**config.mk**
```make
export PLATFORM = asap7
export DESIGN_NAME = dmem_arbiter
export DESIGN_NICKNAME = d
export VERILOG_FILES = /design/src/rtl/dmem_pkg.sv /design/src/rtl/dmem_arb_pick.sv /design/src/rtl/dmem_arbiter.sv
export SDC_FILE = /design/constraint.sdc
export NUM_CORES = 1
export LEC_CHECK = 0
export BUFFER_PORTS_ARGS = -buffer_cell BUFx2_ASAP7_75t_R
export CAP_MARGIN = 20
export CORE_MARGIN = 0.5
export CORE_UTILIZATION = 35
export CORNER = TC
export CTS_CLUSTER_SIZE = 28
export DETAILED_ROUTE_END_ITERATION = 8
export GPL_TIMING_DRIVEN = 1
export PLACE_DENSITY = 0.87
export SYNTH_ARGS = -nofsm -noshare
export SYNTH_HDL_FRONTEND = slang
export SYNTH_SLANG_ARGS = --single-unit
export TNS_END_PERCENT = 5
```
**constraint.sdc**
```tcl
# times in ps, capacitances in fF
create_clock -name clk -period 230 [get_ports clk]
set_clock_uncertainty 5 [all_clocks]
set_input_delay 46 -clock clk [delete_from_list [all_inputs] [get_ports clk]]
set_output_delay 46 -clock clk [all_outputs]
set_load 2 [all_outputs]
```
**src/rtl/dmem_pkg.sv**
```systemverilog
// Shared constants for the data-memory arbiter slice.
//   REQ_CORE / REQ_DMA : requester indices into the req/gnt/rvalid vectors
//   NUM_REQ            : number of requesters
//   DATA_W             : memory word width (64-bit words)
//   cnt_width()        : bits needed to hold a saturating count 0..max
package dmem_pkg;

    localparam int unsigned REQ_CORE = 0;
    localparam int unsigned REQ_DMA  = 1;
    localparam int unsigned NUM_REQ  = 2;
    localparam int unsigned DATA_W   = 64;

    function automatic int unsigned cnt_width(input int unsigned max_val);
        return (max_val < 1) ? 1 : $clog2(max_val + 1);
    endfunction

endpackage

```
**src/rtl/dmem_arb_pick.sv**
```systemverilog
// Arbitration decision for the data-memory arbiter (purely combinational).
// Optional feature macro: DMEM_ARB_RR_EN selects round-robin contention
// resolution; when undefined the core (requester 0) wins contention.
// Ports:
//   req      in  per-requester request (bit 0 core, bit 1 DMA)
//   last_gnt in  index of the most recently granted requester
//   wait_cnt in  cycles the DMA requester has been refused (saturating)
//   gnt      out one-hot-or-zero grant
module dmem_arb_pick
    import dmem_pkg::*;
#(
    parameter int unsigned MAX_WAIT = 4,
    parameter int unsigned WAIT_W   = 3
) (
    input  logic [NUM_REQ-1:0] req,
    input  logic               last_gnt,
    input  logic [WAIT_W-1:0]  wait_cnt,
    output logic [NUM_REQ-1:0] gnt
);

    localparam logic [WAIT_W-1:0] WAIT_MAX = WAIT_W'(MAX_WAIT);

`ifndef DMEM_ARB_RR_EN
    logic unused_last_gnt;
    assign unused_last_gnt = last_gnt;
`endif

    always_comb begin
        gnt = '0;
        if (req[REQ_CORE] && req[REQ_DMA]) begin
            if (wait_cnt == WAIT_MAX) begin
                // Starvation override: DMA has been refused long enough.
                gnt[REQ_DMA] = 1'b1;
            end else begin
`ifdef DMEM_ARB_RR_EN
                // last_gnt holds the index of the previous winner; the other one goes now.
                if (last_gnt) gnt[REQ_CORE] = 1'b1;
                else          gnt[REQ_DMA]  = 1'b1;
`else
                gnt[REQ_CORE] = 1'b1;
`endif
            end
        end else begin
            // Zero or one requester: grant passes straight through.
            gnt = req;
        end
    end

endmodule

```
**src/rtl/dmem_arbiter.sv**
```systemverilog
// Two-requester data-memory arbiter: core MEM stage (0) and DMA/loader (1)
// share a single-port 64-bit-word memory with one-cycle read latency.
// Optional feature macro: DMEM_ARB_RR_EN (round-robin contention, see
// dmem_arb_pick); default build is fixed priority with DMA starvation guard.
// Ports:
//   clk, rst          clock, synchronous active-low reset
//   req, we           per-requester request / write enable
//   addr, wdata       per-requester word address / store data (packed slices)
//   gnt               one-hot-or-zero grant, access accepted this cycle
//   rvalid, rdata     load response strobe (cycle after grant) and data
//   mem_en, mem_we    memory strobe / write enable
//   mem_addr, mem_wdata, mem_rdata  memory address / write data / read data
module dmem_arbiter
    import dmem_pkg::*;
#(
    parameter int unsigned ADDR_W   = 10,
    parameter int unsigned MAX_WAIT = 4
) (
    input  logic                       clk,
    input  logic                       rst,
    input  logic [NUM_REQ-1:0]         req,
    input  logic [NUM_REQ-1:0]         we,
    input  logic [NUM_REQ*ADDR_W-1:0]  addr,
    input  logic [NUM_REQ*DATA_W-1:0]  wdata,
    output logic [NUM_REQ-1:0]         gnt,
    output logic [NUM_REQ-1:0]         rvalid,
    output logic [DATA_W-1:0]          rdata,
    output logic                       mem_en,
    output logic                       mem_we,
    output logic [ADDR_W-1:0]          mem_addr,
    output logic [DATA_W-1:0]          mem_wdata,
    input  logic [DATA_W-1:0]          mem_rdata
);

    localparam int unsigned       WAIT_W   = cnt_width(MAX_WAIT);
    localparam logic [WAIT_W-1:0] WAIT_MAX = WAIT_W'(MAX_WAIT);

    logic                 last_gnt;
    logic [WAIT_W-1:0]    wait_cnt;
    logic [NUM_REQ-1:0]   rd_pend;
    logic [NUM_REQ-1:0]   pick_gnt;
    logic                 sel_dma;

    dmem_arb_pick #(
        .MAX_WAIT (MAX_WAIT),
        .WAIT_W   (WAIT_W)
    ) u_pick (
        .req      (req),
        .last_gnt (last_gnt),
        .wait_cnt (wait_cnt),
        .gnt      (pick_gnt)
    );

    // Reset masks the grant and the response strobe combinationally, so a
    // load granted just before reset never reports rvalid.
    assign gnt    = rst ? pick_gnt : '0;
    assign rvalid = rst ? rd_pend  : '0;
    assign rdata  = mem_rdata;

    assign sel_dma   = gnt[REQ_DMA];
    assign mem_en    = |gnt;
    assign mem_we    = |(gnt & we);
    assign mem_addr  = sel_dma ? addr[REQ_DMA*ADDR_W +: ADDR_W]
                               : addr[REQ_CORE*ADDR_W +: ADDR_W];
    assign mem_wdata = sel_dma ? wdata[REQ_DMA*DATA_W +: DATA_W]
                               : wdata[REQ_CORE*DATA_W +: DATA_W];

    always_ff @(posedge clk) begin
        if (!rst) begin
            last_gnt <= 1'b1;
            wait_cnt <= '0;
            rd_pend  <= '0;
        end else begin
            rd_pend <= gnt & ~we;
            if (mem_en) last_gnt <= sel_dma;
            if (req[REQ_DMA] && !gnt[REQ_DMA]) begin
                if (wait_cnt != WAIT_MAX) wait_cnt <= wait_cnt + 1'b1;
            end else begin
                wait_cnt <= '0;
            end
        end
    end

endmodule

```
==> key figures, run 1 <==
Synth
  • Sequential area share after synthesis: roughly 3.3%
  • Syn Std Cell Area: about 44 sq um
  • Post-synthesis net count: around 660
  • Post-Syn Instances: 443
  • Yosys warning count: 1
  • Syn_area_per_cell: 0.0988 sq um
  • Distinct cells, synth: 19
  • Register bit total from synthesis: 5

Job
  • Max_cap viols: 0

Critical path
  • Critical path fanouts, max: 39
  • CP endpoint kind: primary output
  • Worst path max stage delay: a little over 60 ps
  • Worst setup path class: reg2out
  • Worst R2R Setup Slack: 31 ps
  • Largest delay contributor family on the critical path: buffers and inverters
  • Crit-path cells: INVx2, OR3x1, BUFx10, AO221x2, BUFx2
  • Worst path required time: ~180 ps
  • Slowest cell on the critical path: DFFHQNx1
  • Buffer and inverter count on the worst path: 3
  • Worst path arrival time: about 270 ps
  • Startpoint Class: register

STA
  • Max-slew headroom: roughly 74%
  • Slew Limit Fails: 0
  • Max Freq: 3120 MHz
  • RSZ-0062 raised after global routing: yes
  • Final worst path period share: 140%
  • Final setup violation count: 77
  • Fin worst setup slack: -90.9 ps
  • Final hold vios: 0
  • Worst-Margin Slew: 82.7 ps
  • Tmin final: between 300 and 400 ps

Clock tree
  • Cts hold-fix bufs: 0
  • CTS buffer count: 3
  • Clk Latency, worst-skew pair: approximately 45 ps
  • Clock Tree Root: BUFx4
  • Clk buf depth: 2
  • CTS tree: done
  • Clock sink count: 5
  • H-tree Lvls: 1
  • Clock slew at reported path FFs: 12 ps

Route
  • Final WL: about 1300 um
  • Via count: 4857
  • Wirelength per Cell: about 1.9 um
  • # DRC: 0
  • Via-to-Cell Ratio: slightly above 7
  • DR iter-0 viols: 205
  • DR pass1 iterations: 4
  • ANT nets after route: 0

Status
  • Outcome: finished with violations
  • Failing checks: negative setup slack

Power and ir drop
  • Switch share: approximately a third
  • Lkg Pwr: 0.0524 uW
  • Clk pwr share: 11.6%
  • Reg power frac: 8.1%
  • P per Cell Area: around 5600 mW/mm^2
  • Max VDD drop: approximately 1.8 mV
  • Sw Pwr: 115 uW
  • Part of the power in combinational logic: 80.3%
  • P_int: roughly 220 uW

Die
  • Top Ports: about 360
  • Width of the die: ~12 um
  • Die Y: ~12 um
  • Core area: around 120 sq um
  • Initial Utilization: approximately 36%
  • Rows: 41
  • Die area: 148 sq um

Finish
  • Layout cell share with drive strength beyond 1: roughly 77%
  • Most frequent cells in the layout: BUFx2 (181), AND2x2 (155), AND3x1 (78)
  • Most common cell after layout, fill and taps aside: BUFx2
  • Multi-input gate area: 33.0 sq um
  • Final non-filler cell total: roughly 680
  • Nets: a little over 800
  • Syn-to-layout area delta: 35.3%
  • Flip-flop and latch area: approximately 1.5 sq um
  • Fill cells: ~670
  • Ant diodes: 0

Global route
  • Remaining global-route overflow: 0
  • First-pass GRT wire length: 1960 um
  • Pin count of the biggest net entering global routing: 70
  • GRT Overall Usage: between 9 and 10%
  • Vias in the first global route: 4460

Place
  • Post-DP HPWL: 986 um
  • GP Congestion: about 0.53
  • Placed instance count: around 670
  • PortBufs: roughly 230
  • Pre-CTS setup slack: -38.5 ps

Min path
  • Hold Crit Class: in2reg
final cells by class:
class	instances	share of cell area, %
Multi-Input combinational cell	317	55.7
Timing Repair Buffer	260	36.5
Sequential cell	5	2.46
Clock buffer	4	0.640
Inverter	8	0.640
Tap cell	82	4.04
registers in the layout, summed over array words and instances (netlist names):
name / count
rd_pend: 2
wait_cnt: 3
cells in the mapped netlist:
master	number	share of area, %
AO221x2	30	11
AO221x1	44	15
AO31x2	1	0.53
BUFx3	15	3.0
BUFx6f	7	2.3
INVx1	6	0.60
OR3x1	1	0.20
OA211x2	1	0.27
NAND2x1	1	0.20
OA31x2	1	0.50
XOR2x2	1	0.37
OA21x2	2	0.47
AND2x2	155	31
NAND2x2	1	0.33
BUFx2	91	15
AND3x1	78	16
DFFHQNx1	5	3.3
AO32x1	1	0.27
INVx2	2	0.27
layer usage:
metal / wire length (um) / share of wire, % / GRT usage (%)
M7: 0 / 0 / 0
M6: 19 / 1.5 / 1.70
M5: 106 / 8.3 / 3.34
M4: 185 / 14 / 3.83
M3: 558 / 44 / 18.5
M2: 409 / 32 / 20.9
power by group through the flow:
stage                     Combinational [uW]  Clock [uW]  Sequential [uW]
after floorplan                          184           0             27.8
after global placement                   249           0             27.7
after detailed placement                 252           0             27.7
after CTS                                261        38.7             27.0
after global routing                     277        40.9             27.0
final                                    266        38.4             27.0
through the flow:
step                hold slack (ps)  power (uW)  util [%]  TNS, ps  cell area (sq um)
floorplan                      47.2         212         -    -1000               44.1
global placement               66.1         277      46.4    -2293               57.2
detailed placement             66.2         279      46.4    -2403               57.2
CTS                            18.0         326      47.5    -5538               58.5
global route                   18.2         345      48.1    -6284               59.2
finish                         18.5         332      48.1    -6001               59.2
worst reg2reg max path, stage delays in order, from the launching register on:
cell	delay, ps
DFFHQNx1	60
BUFx3	27
BUFx3	19
NAND2x1	13
OA31x2	28
BUFx3	18
AND2x2	19
cell families after synthesis:
group | Yosys count | synth area share (%)
AND/OR/NAND/NOR | 236 | 47.3
buffers and inverters | 121 | 21.3
AO/OA/AOI/OAI | 80 | 27.7
XOR/XNOR | 1 | 0.366
flip-flops | 5 | 3.33
worst paths after layout:
path,startpoint,endpoint,cells after the start
worst max-delay path,wait_cnt[0],mem_wdata[34],5
worst min-delay path,we[1],rd_pend[1],3
worst max register to register,wait_cnt[0],rd_pend[0],6
worst min register to register,wait_cnt[0],wait_cnt[2],3
timing repair:
item | in CTS | in global routing
pin swaps | 45 | 16
setup buffers | 1 | 0
endpoints found under the setup margin | 79 | 79
gates resized for setup | 40 | 27
No activity file was read; power rests on OpenSTA's default activity.
==> run 2, diff against run 1 <==
- CORE_AREA: default -> 0.5 0.5 12 12.2
- CORE_MARGIN: 0.5 -> default
- CORE_UTILIZATION: 35 -> default
- DIE_AREA: default -> 0 0 12.5 12.7
- PLACE_DENSITY: 0.87 -> 0.81
- clock period: 230 -> 309 ps (I/O delays scaled with it)
==> key figures, run 2 (synthesized netlist as in run 1, its figures left out) <==
Power and ir drop
  • Max VDD drop: 1.60 mV (was 1.81 mV)
  • Switch share: 34.3% (was 34.7%)
  • Sw Pwr: 85.0 uW (was 115 uW)
  • Clk pwr share: 11.5% (was 11.6%)
  • Reg power frac: 8.1% (about the same)
  • P per Cell Area: 4060 mW/mm^2 (was 5600 mW/mm^2)
  • Lkg Pwr: 0.0587 uW (was 0.0524 uW)
  • Part of the power in combinational logic: 80.4% (was 80.3%)
  • P_int: 163 uW (was 217 uW)

Clock tree
  • Clk Latency, worst-skew pair: 45 ps (about the same)
  • CTS tree: done (unchanged)
  • Clock Tree Root: BUFx4 (unchanged)
  • Cts hold-fix bufs: 0 (unchanged)
  • Clock sink count: 5 (unchanged)
  • CTS buffer count: 3 (unchanged)
  • H-tree Lvls: 1 (unchanged)
  • Clock slew at reported path FFs: 11 ps (was 12 ps)
  • Clk buf depth: 2 (unchanged)

Global route
  • Vias in the first global route: 4420 (was 4460)
  • GRT Overall Usage: 9.22% (was 9.70%)
  • Remaining global-route overflow: 0 (unchanged)
  • Pin count of the biggest net entering global routing: 80 (was 70)
  • First-pass GRT wire length: 1960 um (about the same)

Route
  • Via-to-Cell Ratio: 7.05 (was 7.18)
  • DR iter-0 viols: 210 (was 205)
  • Final WL: 1290 um (was 1280 um)
  • # DRC: 0 (unchanged)
  • ANT nets after route: 0 (unchanged)
  • DR pass1 iterations: 4 (unchanged)
  • Via count: 4798 (was 4857)
  • Wirelength per Cell: 1.89 um (about the same)

Finish
  • Syn-to-layout area delta: 39.4% (was 35.3%)
  • Max reg flops: 3 (unchanged)
  • Final core occ: 45.9% (was 48.1%)
  • Flip-flop and latch area: 1.46 sq um (unchanged)
  • Most common cell after layout, fill and taps aside: BUFx2 (unchanged)
  • Largest regs: wait_cnt (3), rd_pend (2) (unchanged)
  • Most frequent cells in the layout: BUFx2 (159), AND2x2 (155), AND3x1 (78) (was BUFx2 (181), AND2x2 (155), AND3x1 (78))
  • Ant diodes: 0 (unchanged)
  • Multi-input gate area: 33.0 sq um (about the same)
  • Layout cell share with drive strength beyond 1: 77.3% (was 77.1%)
  • Fill cells: 665 (was 667)
  • Biggest register: wait_cnt (unchanged)
  • Nets: 814 (was 813)

Critical path
  • Worst path arrival time: 268 ps (was 270 ps)
  • Worst path required time: 242 ps (was 179 ps)
  • Startpoint Class: register (unchanged)
  • Worst setup path class: reg2out (unchanged)
  • Critical path fanouts, max: 50 (was 39)
  • CP endpoint kind: primary output (unchanged)

STA
  • Final setup violation count: 74 (was 77)
  • Worst-Margin Slew: 78.8 ps (was 82.7 ps)
  • Final hold vios: 0 (unchanged)
  • Max-slew headroom: 75.4% (was 74.1%)
  • Fin worst setup slack: -26.1 ps (was -90.9 ps)
  • Hold slack: 34.0 ps (was 18.5 ps)
  • RSZ-0062 raised after global routing: yes (unchanged)
  • Slew Limit Fails: 0 (unchanged)
  • Final worst path period share: 108%
  • Max Freq: about 3000 MHz
  • Tmin final: between 300 and 400 ps

Die
  • Die Y: 12.7 um (was 12.2 um)
  • Width of the die: 12.5 um (was 12.2 um)
  • Core area: 133 sq um (was 123 sq um)
  • Initial Utilization: 32.9% (was 35.6%)
  • Die area: 159 sq um (was 148 sq um)
  • Top Ports: 362 (unchanged)
  • Rows: 43 (was 41)

Status
  • Outcome: finished with violations (unchanged)
  • Failing checks: negative setup slack (unchanged)

Place
  • Post-DP HPWL: 932 um (was 986 um)
  • PortBufs: 233 (unchanged)
  • GP Congestion: 0.557 (was 0.528)

Job
  • Max_cap viols: 0 (unchanged)

Min path
  • Hold Crit Class: in2reg (unchanged)
-- run 2: layer usage --
layer / share of wire, % / vias to the layer above / track usage (%) / wire, um
M2: 32 / 2248 / 20.1 / 413
M3: 44 / 466 / 17.3 / 565
M4: 14 / 239 / 3.19 / 182
M7: 0 / - / 0 / 0
M6: 0.85 / 0 / 0.948 / 11
M5: 8.9 / 22 / 4.02 / 115
M1: - / 1823 / - / -
-- run 2: worst paths after layout --
path          startpoint             to  slack [ps]  depth (start not counted)
max          wait_cnt[0]  mem_wdata[28]         -26                          5
min                we[1]     rd_pend[1]          34                          3
max reg2reg  wait_cnt[0]    wait_cnt[2]         110                          5
min reg2reg  wait_cnt[0]    wait_cnt[2]          96                          3
-- run 2: power groups by stage --
stage | sequential, uW | combinational, uW | clock [uW]
4_1_cts | 20.1 | 196 | 28.5
6_report | 20.1 | 199 | 28.4
2_1_floorplan | 20.7 | 137 | 0
5_1_grt | 20.1 | 207 | 29.6
3_3_place_gp | 20.6 | 184 | 0
3_5_place_dp | 20.6 | 185 | 0
-- run 2: cell type report --
class	instances	share of cell area, %
clock buffer	4	0.621
multi-input combinational	317	54.0
inverter	8	0.621
sequential	5	2.39
timing repair buffer	261	38.2
tap	86	4.11
-- run 2: what timing repair did --
item,CTS,global route
setup buffers,6,0
cloned,6,0
pin swaps,54,30
setup endpoints to repair,76,76
gates resized for setup,91,22
-- run 2: metrics by stage --
stage          total power, uW  setup slack, ps  instances  instance area (sq um)  TNS (ps)
2_1_floorplan              158             44.3        443                   43.8         0
3_3_place_gp               205             10.7        665                   56.4         0
3_5_place_dp               205             8.06        665                   56.4         0
4_1_cts                    245            -16.4        681                   60.4      -953
5_1_grt                    257            -24.3        681                   61.0     -1538
6_report                   248            -26.1        681                   61.0     -1257
-- run 2: critical path, cell delays in order, from the launching register on --
cell      delay [ps]
DFFHQNx1          59
BUFx3             25
AO31x2            28
BUFx12f           24
AO221x2           50
BUFx6f            17
==> run 3, diff against run 2 <==
--- a/constraint.sdc
+++ b/constraint.sdc
@@ -4,3 +4,3 @@
 set_input_delay 61.8 -clock clk [delete_from_list [all_inputs] [get_ports clk]]
 set_output_delay 61.8 -clock clk [all_outputs]
-set_load 2 [all_outputs]
+set_load 1 [all_outputs]
==> key figures, run 3 (synthesized netlist as in run 1, its figures left out) <==
Die
  • Die Y: 12.7 um (unchanged)
  • Width of the die: 12.5 um (unchanged)
  • Initial Utilization: 32.9% (unchanged)
  • Core area: 133 sq um (unchanged)
  • Die area: 159 sq um (unchanged)
  • Top Ports: 362 (unchanged)
  • Rows: 43 (unchanged)

STA
  • Fin worst setup slack: -35.3 ps (was -26.1 ps)
  • Max-slew headroom: 39.3% (was 75.4%)
  • Max Freq: 2900 MHz (was 2980 MHz)
  • Tmin final: 344 ps (was 335 ps)
  • Final hold vios: 0 (unchanged)
  • RSZ-0062 raised after global routing: yes (unchanged)
  • Final worst path period share: 111% (was 108%)
  • Setup TNS: -1703 ps (was -1257 ps)
  • Slew Limit Fails: 0 (unchanged)
  • Final setup violation count: 74 (unchanged)
  • Worst-Margin Slew: 194 ps (was 78.8 ps)

Global route
  • GRT Overall Usage: 9.73% (was 9.22%)
  • Most Used Layer, Global Route: M2 (unchanged)
  • Remaining global-route overflow: 0 (unchanged)
  • Vias in the first global route: 4487 (was 4420)
  • Pin count of the biggest net entering global routing: 80 (unchanged)
  • First-pass GRT wire length: 2030 um (was 1960 um)
  • M2 Use GR: 20.4% (was 20.1%)
  • GR Util M4: 3.73% (was 3.19%)
  • GR Util M3: 18.3% (was 17.3%)

Route
  • Via count: 4910 (was 4798)
  • DR pass1 iterations: 4 (unchanged)
  • DR iter-0 viols: 120 (was 210)
  • Wirelength per Cell: 2.00 um (was 1.89 um)
  • # DRC: 0 (unchanged)
  • Via-to-Cell Ratio: 7.13 (was 7.05)
  • ANT nets after route: 0 (unchanged)
  • Final WL: 1380 um (was 1290 um)

Status
  • Outcome: finished with violations (unchanged)
  • Failing checks: negative setup slack (unchanged)

Job
  • Max_cap viols: 0 (unchanged)

Min path
  • Hold Crit Class: in2reg (unchanged)

Critical path
  • Worst path arrival time: 278 ps (was 268 ps)
  • Worst path max stage delay: 57 ps (was 59 ps)
  • CP endpoint kind: primary output (unchanged)
  • Crit-path cells: BUFx2, BUFx10, AND2x2, AO221x2, BUFx3 (was BUFx3, AO31x2, BUFx12f, AO221x2, BUFx6f)
  • Worst path required time: 242 ps (about the same)
  • Slowest cell on the critical path: AND2x2 (was DFFHQNx1)
  • Worst setup path class: in2out (was reg2out)
  • Critical path fanouts, max: 79 (was 50)
  • Startpoint Class: input pin (was register)

Finish
  • Largest regs: wait_cnt (3), rd_pend (2) (unchanged)
  • Syn-to-layout area delta: 38.7% (was 39.4%)
  • Max reg flops: 3 (unchanged)
  • Biggest register: wait_cnt (unchanged)
  • Nets: 822 (was 814)
  • Layout cell share with drive strength beyond 1: 77.6% (was 77.3%)
  • Most common cell after layout, fill and taps aside: BUFx2 (unchanged)
  • Ant diodes: 0 (unchanged)
  • Final non-filler cell total: 689 (was 681)
  • Final core occ: 45.7% (was 45.9%)
  • Most frequent cells in the layout: BUFx2 (172), AND2x2 (155), AND3x1 (78) (was BUFx2 (159), AND2x2 (155), AND3x1 (78))

Power and ir drop
  • Max VDD drop: 1.04 mV (was 1.60 mV)
  • PnR Total Power: 234 uW (was 248 uW)
  • P per Cell Area: 3850 mW/mm^2 (was 4060 mW/mm^2)
  • Lkg Pwr: 0.0576 uW (was 0.0587 uW)

Place
  • Pre-CTS setup slack: 11.2 ps (was 8.06 ps)
  • Placed instance count: 665 (unchanged)
  • PortBufs: 233 (unchanged)
  • Post-DP HPWL: 951 um (was 932 um)
  • GP Congestion: 0.556 (was 0.557)

Clock tree
  • Clock sink count: 5 (unchanged)
  • Clock slew at reported path FFs: 11 ps (about the same)
  • Clock Tree Root: BUFx4 (unchanged)
  • Cts hold-fix bufs: 0 (unchanged)
  • CTS buffer count: 3 (unchanged)
  • Clk Latency, worst-skew pair: 45 ps (about the same)
  • Clk buf depth: 2 (unchanged)
  • CTS tree: done (unchanged)
  • H-tree Lvls: 1 (unchanged)
run 3: changes by cell type in the layout (fill, tap and decap cells not counted):
cell     change
BUFx2       +13
BUFx6f       -4
BUFx12f      -5
BUFx10       +2
OR3x2        +1
BUFx4f       +1
run 3: area by class of cell:
type / instances / area [sq um]
Tap cell: 86 / 2.51
Sequential cell: 5 / 1.46
Timing Repair Buffer: 268 / 22.9
Clock buffer: 4 / 0.379
Inverter: 8 / 0.379
Multi-Input combinational cell: 318 / 33.1
Fill cell: 663 / 72.2
run 3: worst paths after layout:
kind                    start       endpoint  slack [ps]  cells after the start
setup / recovery       req[0]  mem_wdata[55]         -35                      5
hold reg to reg   wait_cnt[0]    wait_cnt[0]          94                      3
setup reg to reg  wait_cnt[0]    wait_cnt[2]         113                      5
hold / removal          we[1]     rd_pend[1]          33                      3
run 3: where the power goes:
part           switching, uW  internal (uW)
clock network           8.41           20.4
registers              0.225           19.8
logic                   66.2            119
total                   74.8            159
run 3: metal layers:
layer,part of all wire [%],wire [um]
M7,0,0
M2,32,443
M6,0.80,11
M5,9.2,127
M4,14,196
M3,43,595
run 3: through the flow:
| step | cell area, sq um | hold WS, ps |
|---|---|---|
| 6_report | 60.7 | 32.6 |
| 5_1_grt | 60.7 | 32.8 |
| 3_5_place_dp | 56.4 | 81.1 |
| 4_1_cts | 60.1 | 32.5 |
| 2_1_floorplan | 43.8 | 63.0 |
| 3_3_place_gp | 56.4 | 81.0 |
run 3: critical path: cells and delay by family:
| kind | cells | cell delay (ps) |
|---|---|---|
| simple gates | 1 | 57 |
| buf+inv | 3 | 66 |
| compound gates | 1 | 34 |
run 3: repair_timing:
item,in CTS,in global routing
pin swaps,28,40
gates resized for setup,70,27
cloned,11,0
setup buffers,6,3
endpoints found under the setup margin,75,75
